--- src/rtl/uart_cmd_pkg.sv ---
// Shared definitions for the host command receiver: frame header, parser
// states, error causes and the command codes the top level decodes.
package uart_cmd_pkg;

  localparam logic [7:0] FRAME_HDR = 8'hA5;

  typedef enum logic [2:0] {
    P_HUNT = 3'd0,
    P_CMD  = 3'd1,
    P_DHI  = 3'd2,
    P_DLO  = 3'd3,
    P_CHK  = 3'd4
  } parser_state_e;

  localparam logic [1:0] ERR_STOP = 2'd1;
  localparam logic [1:0] ERR_CHK  = 2'd2;
  localparam logic [1:0] ERR_TMO  = 2'd3;

  localparam logic [7:0] CMD_FAN      = 8'h01;
  localparam logic [7:0] CMD_ALARM_EN = 8'h02;
  localparam logic [7:0] CMD_TEMP_TH  = 8'h03;
  localparam logic [7:0] CMD_HUMI_TH  = 8'h04;

  function automatic logic [7:0] frame_chk(input logic [7:0] c,
                                           input logic [7:0] dhi,
                                           input logic [7:0] dlo);
    return c ^ dhi ^ dlo;
  endfunction

endpackage

--- src/rtl/uart_byte_rx.sv ---
// 8N1 byte receiver: 2-flop synchroniser, mid-bit sampling and a small
// IDLE/START/DATA/STOP state machine producing one-cycle byte/error pulses.
module uart_byte_rx #(
  parameter int CLK_FRE   = 50,
  parameter int BAUD_RATE = 115200
) (
  input  logic       clk,
  input  logic       rst_n,
  input  logic       rx_i,
  output logic [7:0] byte_o,
  output logic       byte_valid_o,
  output logic       stop_err_o,
  output logic       line_idle_o
);

  localparam int BIT_CYC = CLK_FRE * 1_000_000 / BAUD_RATE;
  localparam int HALF    = BIT_CYC / 2;
  localparam int CW      = $clog2(BIT_CYC + 1);
  localparam logic [CW-1:0] HALF_M1 = CW'(HALF - 1);
  localparam logic [CW-1:0] BIT_M1  = CW'(BIT_CYC - 1);

  localparam logic [1:0] S_IDLE  = 2'd0;
  localparam logic [1:0] S_START = 2'd1;
  localparam logic [1:0] S_DATA  = 2'd2;
  localparam logic [1:0] S_STOP  = 2'd3;

  logic          meta_q, sync_q, prev_q;
  logic [1:0]    state_q, state_d;
  logic [CW-1:0] cnt_q, cnt_d;
  logic [2:0]    bit_q, bit_d;
  logic [7:0]    shift_q, shift_d;
  logic          wait_q, wait_d;
  logic          bv_q, bv_d;
  logic          se_q, se_d;
  logic          fall;

  assign fall = prev_q & ~sync_q;

  always_ff @(posedge clk or negedge rst_n) begin
    if (!rst_n) begin
      meta_q <= 1'b1;
      sync_q <= 1'b1;
      prev_q <= 1'b1;
    end else begin
      meta_q <= rx_i;
      sync_q <= meta_q;
      prev_q <= sync_q;
    end
  end

  always_comb begin
    state_d = state_q;
    cnt_d   = cnt_q;
    bit_d   = bit_q;
    shift_d = shift_q;
    wait_d  = wait_q;
    bv_d    = 1'b0;
    se_d    = 1'b0;
    case (state_q)
      S_IDLE: begin
        if (fall) begin
          state_d = S_START;
          cnt_d   = '0;
        end
      end
      S_START: begin
        // A start bit that is high again at mid-bit is a glitch: drop it quietly.
        if (cnt_q == HALF_M1) begin
          cnt_d = '0;
          bit_d = 3'd0;
          state_d = sync_q ? S_IDLE : S_DATA;
        end else begin
          cnt_d = cnt_q + CW'(1);
        end
      end
      S_DATA: begin
        if (cnt_q == BIT_M1) begin
          cnt_d   = '0;
          shift_d = {sync_q, shift_q[7:1]};
          if (bit_q == 3'd7) state_d = S_STOP;
          else               bit_d   = bit_q + 3'd1;
        end else begin
          cnt_d = cnt_q + CW'(1);
        end
      end
      S_STOP: begin
        // After a bad stop bit, hold here until the line returns high.
        if (wait_q) begin
          if (sync_q) begin
            wait_d  = 1'b0;
            state_d = S_IDLE;
          end
        end else if (cnt_q == BIT_M1) begin
          cnt_d = '0;
          if (sync_q) begin
            bv_d    = 1'b1;
            state_d = S_IDLE;
          end else begin
            se_d   = 1'b1;
            wait_d = 1'b1;
          end
        end else begin
          cnt_d = cnt_q + CW'(1);
        end
      end
      default: state_d = S_IDLE;
    endcase
  end

  always_ff @(posedge clk or negedge rst_n) begin
    if (!rst_n) begin
      state_q <= S_IDLE;
      cnt_q   <= '0;
      bit_q   <= 3'd0;
      shift_q <= 8'h00;
      wait_q  <= 1'b0;
      bv_q    <= 1'b0;
      se_q    <= 1'b0;
    end else begin
      state_q <= state_d;
      cnt_q   <= cnt_d;
      bit_q   <= bit_d;
      shift_q <= shift_d;
      wait_q  <= wait_d;
      bv_q    <= bv_d;
      se_q    <= se_d;
    end
  end

  assign byte_o       = shift_q;
  assign byte_valid_o = bv_q;
  assign stop_err_o   = se_q;
  assign line_idle_o  = (state_q == S_IDLE);

endmodule

--- src/rtl/uart_cmd_rx.sv ---
// Host command receiver: parses 5-byte frames (A5, cmd, dhi, dlo, xor-chk)
// from the byte receiver and emits validated commands or error strobes.
module uart_cmd_rx
  import uart_cmd_pkg::*;
#(
  parameter int CLK_FRE      = 50,
  parameter int BAUD_RATE    = 115200,
  parameter int TIMEOUT_BITS = 100
) (
  input  logic        clk,
  input  logic        rst_n,
  input  logic        uart_rx,
  output logic        cmd_valid,
  output logic [7:0]  cmd,
  output logic [15:0] cmd_data,
  output logic        frame_err,
  output logic [1:0]  err_code,
  output logic        busy
);

  localparam int BIT_CYC = CLK_FRE * 1_000_000 / BAUD_RATE;
  localparam int TMO_CYC = TIMEOUT_BITS * BIT_CYC;
  localparam int TW      = $clog2(TMO_CYC + 1);
  localparam logic [TW-1:0] TMO_M1 = TW'(TMO_CYC - 1);

  logic [7:0]    rx_byte;
  logic          byte_valid, stop_err, line_idle;

  parser_state_e pstate_q, pstate_d;
  logic [7:0]    cmd_sh_q, cmd_sh_d, dhi_q, dhi_d, dlo_q, dlo_d;
  logic [7:0]    cmd_q, cmd_d;
  logic [15:0]   data_q, data_d;
  logic          cv_q, cv_d, fe_q, fe_d;
  logic [1:0]    ec_q, ec_d;
  logic [TW-1:0] tmo_q, tmo_d;
  logic          tmo_hit;

  uart_byte_rx #(
    .CLK_FRE   (CLK_FRE),
    .BAUD_RATE (BAUD_RATE)
  ) u_byte_rx (
    .clk          (clk),
    .rst_n        (rst_n),
    .rx_i         (uart_rx),
    .byte_o       (rx_byte),
    .byte_valid_o (byte_valid),
    .stop_err_o   (stop_err),
    .line_idle_o  (line_idle)
  );

  // Inter-byte gap timer: only counts while a frame is open and the line is idle.
  assign tmo_hit = (pstate_q != P_HUNT) && line_idle && !byte_valid && (tmo_q == TMO_M1);

  always_comb begin
    if (pstate_q == P_HUNT || !line_idle || byte_valid) tmo_d = '0;
    else                                                tmo_d = tmo_q + TW'(1);
  end

  always_comb begin
    pstate_d = pstate_q;
    cmd_sh_d = cmd_sh_q;
    dhi_d    = dhi_q;
    dlo_d    = dlo_q;
    cmd_d    = cmd_q;
    data_d   = data_q;
    cv_d     = 1'b0;
    fe_d     = 1'b0;
    ec_d     = ec_q;
    if (stop_err) begin
      fe_d     = 1'b1;
      ec_d     = ERR_STOP;
      pstate_d = P_HUNT;
    end else if (byte_valid) begin
      case (pstate_q)
        P_HUNT: if (rx_byte == FRAME_HDR) pstate_d = P_CMD;
        P_CMD: begin
          cmd_sh_d = rx_byte;
          pstate_d = P_DHI;
        end
        P_DHI: begin
          dhi_d    = rx_byte;
          pstate_d = P_DLO;
        end
        P_DLO: begin
          dlo_d    = rx_byte;
          pstate_d = P_CHK;
        end
        P_CHK: begin
          if (rx_byte == frame_chk(cmd_sh_q, dhi_q, dlo_q)) begin
            cmd_d  = cmd_sh_q;
            data_d = {dhi_q, dlo_q};
            cv_d   = 1'b1;
          end else begin
            fe_d = 1'b1;
            ec_d = ERR_CHK;
          end
          pstate_d = P_HUNT;
        end
        default: pstate_d = P_HUNT;
      endcase
    end else if (tmo_hit) begin
      fe_d     = 1'b1;
      ec_d     = ERR_TMO;
      pstate_d = P_HUNT;
    end
  end

  always_ff @(posedge clk or negedge rst_n) begin
    if (!rst_n) begin
      pstate_q <= P_HUNT;
      cmd_sh_q <= 8'h00;
      dhi_q    <= 8'h00;
      dlo_q    <= 8'h00;
      cmd_q    <= 8'h00;
      data_q   <= 16'h0000;
      cv_q     <= 1'b0;
      fe_q     <= 1'b0;
      ec_q     <= 2'd0;
      tmo_q    <= '0;
    end else begin
      pstate_q <= pstate_d;
      cmd_sh_q <= cmd_sh_d;
      dhi_q    <= dhi_d;
      dlo_q    <= dlo_d;
      cmd_q    <= cmd_d;
      data_q   <= data_d;
      cv_q     <= cv_d;
      fe_q     <= fe_d;
      ec_q     <= ec_d;
      tmo_q    <= tmo_d;
    end
  end

  assign cmd_valid = cv_q;
  assign cmd       = cmd_q;
  assign cmd_data  = data_q;
  assign frame_err = fe_q;
  assign err_code  = ec_q;
  assign busy      = (pstate_q != P_HUNT);

endmodule

--- config.mk ---
export PLATFORM = asap7
export DESIGN_NAME = uart_cmd_rx
export DESIGN_NICKNAME = d
export VERILOG_FILES = /design/src/rtl/uart_cmd_pkg.sv /design/src/rtl/uart_byte_rx.sv /design/src/rtl/uart_cmd_rx.sv
export SDC_FILE = /design/constraint.sdc
export NUM_CORES = 1
export LEC_CHECK = 0
export BUFFER_PORTS_ARGS = -buffer_cell BUFx2_ASAP7_75t_R
export CORE_MARGIN = 1.2
export CORE_UTILIZATION = 45
export CORNER = BC
export CTS_BUF_LIST = BUFx16f_ASAP7_75t_R
export DETAILED_ROUTE_END_ITERATION = 7
export PLACE_DENSITY = 0.7
export SLEW_MARGIN = 30
export SYNTH_ARGS = -nofsm -noshare
export SYNTH_HDL_FRONTEND = slang
export SYNTH_SLANG_ARGS = --single-unit
--- constraint.sdc ---
# times in ps, capacitances in fF
create_clock -name clk -period 400 [get_ports clk]
set_input_delay 80 -clock clk [delete_from_list [all_inputs] [get_ports clk]]
set_output_delay 80 -clock clk [all_outputs]
set_load 2 [all_outputs]
==> results by group, run 1 <==
Timing
  • Final number of setup-violating endpoints: 0
  • RSZ-0062 raised after global routing: no
  • Relative slew margins: 0.5747
  • Final hold slack: roughly 30 ps
  • Period utilization: 0.6668
  • Final setup margin: 133.3 ps
  • Skew final: 3.425 ps
  • Max-slew violations: 0
  • Min Tclk post-route: 266.7 ps
  • Fmax: between 3 and 4 GHz
  • Final Hold Vio Count: 0
  • Worst-Margin Slew: ~140 ps
  • TNS Setup: 0 ps

Die
  • Die Wd: between 15 and 20 µm
  • Initial Util: 0.4588
  • Core Area: between 150 and 200 µm²
  • Io pins: 32
  • Rows: 47
  • Die area: ~230 µm²
  • Die Y: around 15 µm

Layout
  • Layout Utilization: 0.5268
  • Post-Layout Inst Area: roughly 86 µm²
  • Synthesis-to-layout area growth: 14.83%
  • Total Nets Final: approximately 600
  • N_diodes: 0
  • Share of cells above drive strength 1: 0.2566
  • Final-layout fill cell count: 843

Power
  • Pwr dens: between 8000 and 9000 nW/µm²
  • Peak supply drop: 2.838 mV
  • P_leak: a little over 0.04 µW

Route
  • Drc violations: 0
  • DR vias/cell: around 6.8
  • Via count: roughly 4700
  • Post-route ant nets: 0
  • Initial DRC count: around 100
  • Drt first pass iters: 4
  • Routed length per instance: 1.821 µm
  • Final WL: approximately 1300 µm

Critical path
  • CP top delay family: simple AND/OR/NAND/NOR gates
  • Worst EP required: around 430 ps
  • Crit start category: flop
  • Worst setup path category: reg2reg
  • Crit path DAT: 296 ps
  • CP Capture Type: flop
  • Worst Path Max Fanout: 25
  • CP bufs+invs: 1
  • CP max stage delay: 84 ps
  • Crit-path slowest cell: NAND3x2
  • Crit-path cells: INVx1, AND2x2, AND4x1, NAND3x2, AOI21x1

Job
  • Max cap viols: 0

Logic synthesis
  • Cell variety after synth: 36
  • Synth top area share: 0.5016
  • YS warnings: 1
  • Synthesized flop and latch total: 99
  • Post-synth top cells: DFFASRHQNx1, INVx1, AOI21x1, NAND2x1, AND4x1
  • Syn Inst Count: between 400 and 500
  • Post-synth top flop: DFFASRHQNx1
  • FFs w/ async S/R, synth: 1.000
  • Largest area contributor in the netlist: DFFASRHQNx1
  • Top cells by area, synth: DFFASRHQNx1, AOI21x1, XNOR2x2, AND4x1, NAND2x1
  • Syn_area_per_cell: ~0.16 µm²
  • Synthesized cell area: approximately 75 µm²
  • Cell with the most instances after synthesis: DFFASRHQNx1
  • Seq/Total Area, Yosys: 0.5016

Place
  • Detail Placement HPWL: approximately 950 µm
  • Pre-CTS WS: ~140 ps
  • GPL Wtd Cong: roughly 0.57
  • PortBufs: 31
  • Post-Place Cell Area: between 80 and 90 µm²

Clocking
  • CTS buffer count: 9
  • CTS tree: built
  • CTS resizes: 0
  • CTS max path bufs: 2
  • CTS root buf: BUFx16f
  • # hold bufs at CTS: 0
  • Setup Fix Bufs, Post-CTS: 0
  • Clk sinks: 99
  • Clk pin slew, worst setup/hold paths: 10 ps
  • Skew-Pair Late Insertion Delay: approximately 38 ps
  • H-tree depth: 3

GRT
  • Gr ovfl total: 0
  • Vias in the first global route: around 4500
  • GRT Overall Usage: 0.06944
  • Pin count of the biggest net entering global routing: 47
  • First-pass GRT wire length: 2112 µm

Worst hold path
  • Hold crit path type: reg2reg

Status
  • Status: finished clean
## area by class of cell
type                       count  area (µm²)  area share
clock inverter                 7      0.5249    0.006109
inverter                      55       2.406     0.02800
tie                           99       4.330     0.05040
multi-input combinational    300       32.89      0.3828
clock buffer                   9       2.887     0.03360
sequential                    99       37.53      0.4368
tap                           94       2.741     0.03190
timing repair buffer          35       2.610     0.03038
## flip-flops by register name, summed over array words and instances, names as in the netlist, 2 cells and up
| name | count |
|---|---|
| u_byte_rx.byte_o | 8 |
| tmo_q | 16 |
| cmd | 8 |
| cmd_data | 16 |
| dlo_q | 8 |
| pstate_q | 3 |
| u_byte_rx.state_q | 2 |
| cmd_sh_q | 8 |
| dhi_q | 8 |
| u_byte_rx.bit_q | 3 |
| u_byte_rx.cnt_q | 9 |
| err_code | 2 |
## report_power, final
group	switching, µW	total [µW]	leakage (µW)	internal, µW
sequential	22.1	257	0.00999	235
combinational	50.8	88.4	0.0281	37.6
clock	155	367	0.00329	213
total	228	712	0.0414	485
## layer usage
| metal | global-route usage | wire (µm) | vias up |
|---|---|---|---|
| M7 | 0 | 0 | - |
| M6 | 0 | 0 | 0 |
| M5 | 0.01350 | 21 | 0 |
| M4 | 0.02471 | 100 | 26 |
| M3 | 0.1515 | 682 | 229 |
| M2 | 0.1474 | 467 | 2709 |
| M1 | - | - | 1773 |
## per-stage QoR
step                      std cells  power, µW
after floorplan                 577      336.0
final                           698      712.5
after global placement          682      346.8
after global routing            698      733.5
after detailed placement        682      348.8
after CTS                       698      716.3
## worst paths after layout
path                                    end              startpoint  depth (start not counted)  slack (ps)
max in group asynchronous       cmd_data[0]                   rst_n                          2         246
max                                  cmd[7]  u_byte_rx.byte_valid_o                          5         133
max reg2reg                          cmd[7]  u_byte_rx.byte_valid_o                          5         133
min reg2reg                u_byte_rx.sync_q        u_byte_rx.meta_q                          1          30
min in group asynchronous       cmd_sh_q[2]                   rst_n                          1          58
min                        u_byte_rx.sync_q        u_byte_rx.meta_q                          1          30
## cells in the final DEF, fill, tap and decap left out, types with 22 or more instances in the layout
cell type    count
DFFASRHQNx1     99
AOI21x1         41
AND2x2          25
XNOR2x2         22
TIEHIx1         99
NAND2x1         35
INVx1           55
OA21x2          27
BUFx2           31
AND4x1          32
## kinds of logic (layout without fill, tap and decap cells)
logic type	Yosys count	in the layout	synth area share
AND/OR/NAND/NOR	169	169	0.2178
AO/OA/AOI/OAI	99	99	0.1530
flip-flops	99	99	0.5016
other	1	99	0.0005846
XOR/XNOR	32	32	0.06878
buffers and inverters	79	106	0.05826
(Power assumes the default switching activity.)
==> inputs of run 2 (changes only) <==
==> constraint.sdc (replaced) <==
# times in ps, capacitances in fF
create_clock -name clk -period 273 [get_ports clk]
set_input_delay 54.6 -clock clk [delete_from_list [all_inputs] [get_ports clk]]
set_output_delay 54.6 -clock clk [all_outputs]
set_load 2 [all_outputs]
==> run 2 against run 1 <==
  * First-iteration DRC count shrank 0.97%
  * Maximum frequency grew 13%
  * Critical path depth is the same
  * Clock skew grew 0.40 ps
  * Sequential share of layout area shrank 0.45 points
  * Setup slack lost 97 ps
  * Combinational power grew 56%
  * Clock-buffer cell count is the same
  * Final area grew 1.0%
  * Core utilization grew 0.55 points
  * Critical endpoint is now tmo_q[15]
  * Routed wire length grew 1.4%
  * Via count is essentially flat
==> results by group, run 2 (synthesized netlist as in run 1, its figures left out) <==
Critical path
  • Crit-path cells: OR5x2, OR4x2, OR5x1, XOR2x2, AND2x4
  • Worst setup path end: tmo_q[15]
  • RR Endpoint: tmo_q[15]
  • CP bufs+invs: 0 (-1)
  • CP Launch Point: tmo_q[0]
  • CP max stage delay: 53 ps (-31 ps)
  • Worst EP required: 296 ps (-133 ps)
  • Cell count along the critical path: 5 (unchanged)
  • Crit start category: flop
  • R2R depth: 5 (unchanged)
  • R2r startpoint: tmo_q[0]
  • CP Capture Type: flop
  • Crit-path slowest cell: DFFASRHQNx1
  • R2R setup slack: 36 ps (-97 ps)
  • CP top delay family: simple AND/OR/NAND/NOR gates
  • Worst setup path category: reg2reg
  • Crit path DAT: 260 ps (-36 ps)
  • Worst Path Max Fanout: 6 (-76%)

Die
  • Die Y: 15.29 µm (unchanged)
  • Initial Util: 0.4588 (unchanged)
  • Die Wd: 15.29 µm (unchanged)
  • Io pins: 32 (unchanged)
  • Rows: 47 (unchanged)
  • Core Area: 163.1 µm² (unchanged)
  • Die area: 233.9 µm² (unchanged)

Place
  • Pre-CTS WS: 38.30 ps (-103.1 ps)
  • GPL Wtd Cong: 0.5370 (-6.5%)
  • PortBufs: 31 (unchanged)
  • Post-Place Cell Area: 83.47 µm² (+1.2%)
  • Detail Placement HPWL: 968.2 µm (+1.9%)

Power
  • P_leak: 0.04283 µW (+3.4%)
  • Peak supply drop: 4.488 mV (+58%)
  • Pwr dens: 11940 nW/µm² (+44%)

Clocking
  • Setup Fix Bufs, Post-CTS: 0 (unchanged)
  • Clk pin slew, worst setup/hold paths: 11 ps (about the same)
  • CTS tree: built
  • CTS max path bufs: 2 (unchanged)
  • # hold bufs at CTS: 0 (unchanged)
  • CTS buffer count: 9 (unchanged)
  • Skew-Pair Late Insertion Delay: 39 ps (about the same)
  • H-tree depth: 3 (unchanged)
  • Clk sinks: 99 (unchanged)
  • CTS resizes: 0 (unchanged)
  • CTS root buf: BUFx16f

Layout
  • Final-layout fill cell count: 819 (-2.8%)
  • Synthesis-to-layout area growth: 16.02%
  • Post-Layout Inst Area: 86.81 µm² (+1.0%)
  • Total Nets Final: 613 (+1.8%)
  • N_diodes: 0 (unchanged)
  • Seq. cell area: 37.53 µm² (unchanged)
  • Share of cells above drive strength 1: 0.2667 (+0.01004)
  • Multi-input gate area: 32.89 µm² (unchanged)
  • Most frequent cells in the layout: DFFASRHQNx1, TIEHIx1, INVx1, AOI21x1, NAND2x1

Timing
  • TNS Setup: 0 ps (unchanged)
  • Period utilization: 0.8684 (+0.2015)
  • Relative slew margins: 0.6092 (+0.03453)
  • Final setup margin: 35.94 ps (-97.32 ps)
  • RSZ-0062 raised after global routing: no
  • Max-slew violations: 0 (unchanged)
  • Final number of setup-violating endpoints: 0 (unchanged)
  • Worst-Margin Slew: 125.1 ps (-11.05 ps)
  • Skew final: 3.822 ps (+0.3972 ps)
  • Fmax: 4.218 GHz (+13%)
  • Final Hold Vio Count: 0 (unchanged)
  • Min Tclk post-route: 237.1 ps (-29.68 ps)

Route
  • Drt first pass iters: 4 (unchanged)
  • Routed length per instance: 1.818 µm (-0.16%)
  • Drc violations: 0 (unchanged)
  • M4 WL post-DR: 93 µm (-7.0%)
  • Top Metal Used: M5
  • Post-route ant nets: 0 (unchanged)
  • DR vias/cell: 6.687 (-1.5%)
  • Final WL: 1289 µm (+1.4%)
  • Routed M3 length: 684 µm (+0.29%)
  • WL M2: 486 µm (+4.1%)
  • Via count: 4741 (+0.084%)
  • Initial DRC count: 102 (-0.97%)

Job
  • Max cap viols: 0 (unchanged)

GRT
  • GRT Overall Usage: 0.07052 (+0.001084)
  • First-pass GRT wire length: 2139 µm (+1.3%)
  • Gr ovfl total: 0 (unchanged)
  • Vias in the first global route: 4548 (+1.1%)
  • Pin count of the biggest net entering global routing: 34 (-28%)

Status
  • Status: finished clean

Worst hold path
  • Hold crit path type: in2reg
[run 2: metal layers]
| metal | GRT usage | vias to the layer above |
|---|---|---|
| M4 | 0.02130 | 25 |
| M3 | 0.1505 | 202 |
| M1 | - | 1794 |
| M7 | 0 | - |
| M2 | 0.1539 | 2720 |
| M5 | 0.01759 | 0 |
| M6 | 0 | 0 |
[run 2: cell type report]
type / instances / area share
Timing Repair Buffer: 46 / 0.04115
Inverter: 55 / 0.02771
Tie cell: 99 / 0.04988
Clock inverter: 7 / 0.005207
Multi-Input combinational cell: 300 / 0.3789
Tap cell: 94 / 0.03158
Sequential cell: 99 / 0.4323
Clock buffer: 9 / 0.03325
[run 2: worst min-delay path by stage]
stage | cells after the start | slack [ps] | to | startpoint
after floorplan | 0 | 29 | u_byte_rx.meta_q | rst_n
after global placement | 1 | 31 | u_byte_rx.sync_q | u_byte_rx.meta_q
after detailed placement | 1 | 32 | u_byte_rx.sync_q | u_byte_rx.meta_q
after CTS | 1 | 14 | u_byte_rx.meta_q | uart_rx
after global routing | 1 | 12 | u_byte_rx.meta_q | uart_rx
final | 1 | 14 | u_byte_rx.meta_q | uart_rx
[run 2: metrics by stage]
stage	hold slack [ps]	power, µW	utilization	instances
floorplan	28.81	492.3	-	577
global placement	31.03	512.9	0.5118	693
detailed placement	31.64	515.2	0.5118	693
CTS	13.58	1043	0.5323	709
global route	11.73	1069	0.5323	709
finish	14.04	1037	0.5323	709
[run 2: report_power, final]
group	total (µW)	switching [µW]	internal [µW]	leakage (µW)
registers	372	28.1	344	0.00999
logic	138	79.1	58.5	0.0296
clock network	527	218	309	0.00321
total	1040	325	712	0.0428
==> inputs of run 3 (changes only) <==
--- a/config.mk
+++ b/config.mk
@@ -6,12 +6,14 @@
 export NUM_CORES = 1
 export LEC_CHECK = 0
 export BUFFER_PORTS_ARGS = -buffer_cell BUFx2_ASAP7_75t_R
+export CELL_PAD_IN_SITES_DETAIL_PLACEMENT = 0
+export CELL_PAD_IN_SITES_GLOBAL_PLACEMENT = 1
 export CORE_MARGIN = 1.2
 export CORE_UTILIZATION = 45
 export CORNER = BC
 export CTS_BUF_LIST = BUFx16f_ASAP7_75t_R
 export DETAILED_ROUTE_END_ITERATION = 7
-export PLACE_DENSITY = 0.7
+export PLACE_DENSITY = 0.8
 export SLEW_MARGIN = 30
 export SYNTH_ARGS = -nofsm -noshare
 export SYNTH_HDL_FRONTEND = slang
==> run 3 against run 2 <==
  * Sequential cell count is the same
  * First-iteration DRC count grew 86%
  * Hold slack gained 0.90 ps
  * Final area is essentially flat
  * Critical endpoint unchanged
==> results by group, run 3 (synthesized netlist as in run 1, its figures left out) <==
Layout
  • Share of cells above drive strength 1: 0.2655 (-0.001194)
  • N_diodes: 0 (unchanged)
  • Most frequent cells in the layout: DFFASRHQNx1, TIEHIx1, INVx1, AOI21x1, NAND2x1
  • Synthesis-to-layout area growth: 16.04% (about the same)
  • Total Nets Final: 612 (-0.16%)

Clocking
  • # hold bufs at CTS: 0 (unchanged)
  • H-tree depth: 3 (unchanged)
  • CTS tree: built
  • Clk sinks: 99 (unchanged)
  • Skew-Pair Late Insertion Delay: 38 ps (about the same)
  • CTS max path bufs: 2 (unchanged)
  • CTS root buf: BUFx16f
  • CTS buffer count: 9 (unchanged)
  • Clk pin slew, worst setup/hold paths: 10 ps (about the same)
  • Setup Fix Bufs, Post-CTS: 0 (unchanged)
  • CTS resizes: 0 (unchanged)

Critical path
  • CP Launch Point: tmo_q[0]
  • CP Capture Type: flop
  • RR Endpoint: tmo_q[15]
  • Crit start category: flop
  • Worst Path Max Fanout: 6 (unchanged)
  • R2R depth: 5 (unchanged)
  • R2R setup slack: 36 ps (about the same)
  • Worst EP required: 297 ps (about the same)
  • R2r startpoint: tmo_q[0]
  • Worst setup path end: tmo_q[15]
  • Worst setup path category: reg2reg
  • Crit path DAT: 261 ps (about the same)

Route
  • Final WL: 1316 µm (+2.1%)
  • WL M2: 515 µm (+6.0%)
  • M4 WL post-DR: 93 µm (unchanged)
  • Drc violations: 0 (unchanged)
  • Routed length per instance: 1.859 µm (+2.2%)
  • Via count: 4782 (+0.86%)
  • Drt first pass iters: 2 (-2)
  • Initial DRC count: 190 (+86%)
  • Post-route ant nets: 0 (unchanged)
  • Routed M3 length: 677 µm (-1.0%)
  • DR vias/cell: 6.754 (+1.0%)

Place
  • Detail Placement HPWL: 951.1 µm (-1.8%)
  • GPL Wtd Cong: 0.5245 (-2.3%)
  • PortBufs: 31 (unchanged)
  • Pre-CTS WS: 38.80 ps (+0.5087 ps)

GRT
  • Gr ovfl total: 0 (unchanged)
  • GRT Overall Usage: 0.07260 (+0.002072)
  • Vias in the first global route: 4414 (-2.9%)
  • Pin count of the biggest net entering global routing: 36 (+5.9%)
  • First-pass GRT wire length: 2183 µm (+2.1%)

Timing
  • Final Hold Vio Count: 0 (unchanged)
  • Relative slew margins: 0.6357 (+0.02654)
  • Fmax: 4.213 GHz (-0.12%)
  • Min Tclk post-route: 237.3 ps (+0.2870 ps)
  • Final number of setup-violating endpoints: 0 (unchanged)
  • Period utilization: 0.8694 (+0.001051)
  • TNS Setup: 0 ps (unchanged)
  • RSZ-0062 raised after global routing: no
  • Final setup margin: 35.65 ps (-0.2870 ps)
  • Max-slew violations: 0 (unchanged)
  • Worst-Margin Slew: 116.6 ps (-8.491 ps)
  • Skew final: 3.362 ps (-0.4601 ps)

Die
  • Die Y: 15.29 µm (unchanged)
  • Die area: 233.9 µm² (unchanged)
  • Io pins: 32 (unchanged)
  • Initial Util: 0.4588 (unchanged)
  • Die Wd: 15.29 µm (unchanged)
  • Rows: 47 (unchanged)
  • Core Area: 163.1 µm² (unchanged)

Status
  • Status: finished clean

Power
  • Pwr dens: 11970 nW/µm² (+0.25%)
  • P_leak: 0.04288 µW (+0.11%)
  • Peak supply drop: 4.489 mV (about the same)

Job
  • Max cap viols: 0 (unchanged)

Worst hold path
  • Hold crit path type: in2reg
-- run 3: critical path, stage by stage, from the launching register on --
cell and delay, ps:
DFFASRHQNx1 53, OR5x2 51, OR4x2 42, OR5x1 36, XOR2x2 26, AND2x4 13
-- run 3: how the worst min path moves through the flow --
stage                           from          endpoint  slack, ps  depth (start not counted)
floorplan                      rst_n  u_byte_rx.meta_q         29                          0
global placement    u_byte_rx.meta_q  u_byte_rx.sync_q         32                          1
detailed placement  u_byte_rx.meta_q  u_byte_rx.sync_q         33                          1
CTS                          uart_rx  u_byte_rx.meta_q         13                          1
global route                 uart_rx  u_byte_rx.meta_q         13                          1
finish                       uart_rx  u_byte_rx.meta_q         15                          1
-- run 3: layout make-up --
class / count / area, µm²
Tap cell: 94 / 2.741
Multi-Input combinational cell: 300 / 32.89
Inverter: 55 / 2.406
Fill cell: 817 / 76.27
Clock buffer: 9 / 2.887
Timing Repair Buffer: 45 / 3.601
Clock inverter: 7 / 0.4374
Sequential cell: 99 / 37.53
Tie cell: 99 / 4.330
-- run 3: metal layers --
layer | GRT usage | share of wire | vias up
M4 | 0.01670 | 0.071 | 28
M2 | 0.1701 | 0.39 | 2738
M7 | 0 | 0 | -
M1 | - | - | 1793
M6 | 0 | 0 | 0
M5 | 0.02186 | 0.022 | 2
M3 | 0.1467 | 0.51 | 221
-- run 3: power by group --
part           internal, µW  switching [µW]  total (µW)
Clock                   309             222         530
Combinational          58.8            79.4         138
Sequential              344            27.4         371
Total                   711             328        1040
-- run 3: through the flow --
stage | hold slack, ps | utilization | cell area, µm² | std cells | power (µW)
floorplan | 28.81 | - | 79.11 | 577 | 492.3
global placement | 31.55 | 0.5120 | 83.50 | 692 | 513.7
detailed placement | 32.69 | 0.5120 | 83.50 | 692 | 515.8
CTS | 13.42 | 0.5324 | 86.82 | 708 | 1044
global route | 13.02 | 0.5324 | 86.82 | 708 | 1072
finish | 14.94 | 0.5324 | 86.82 | 708 | 1040
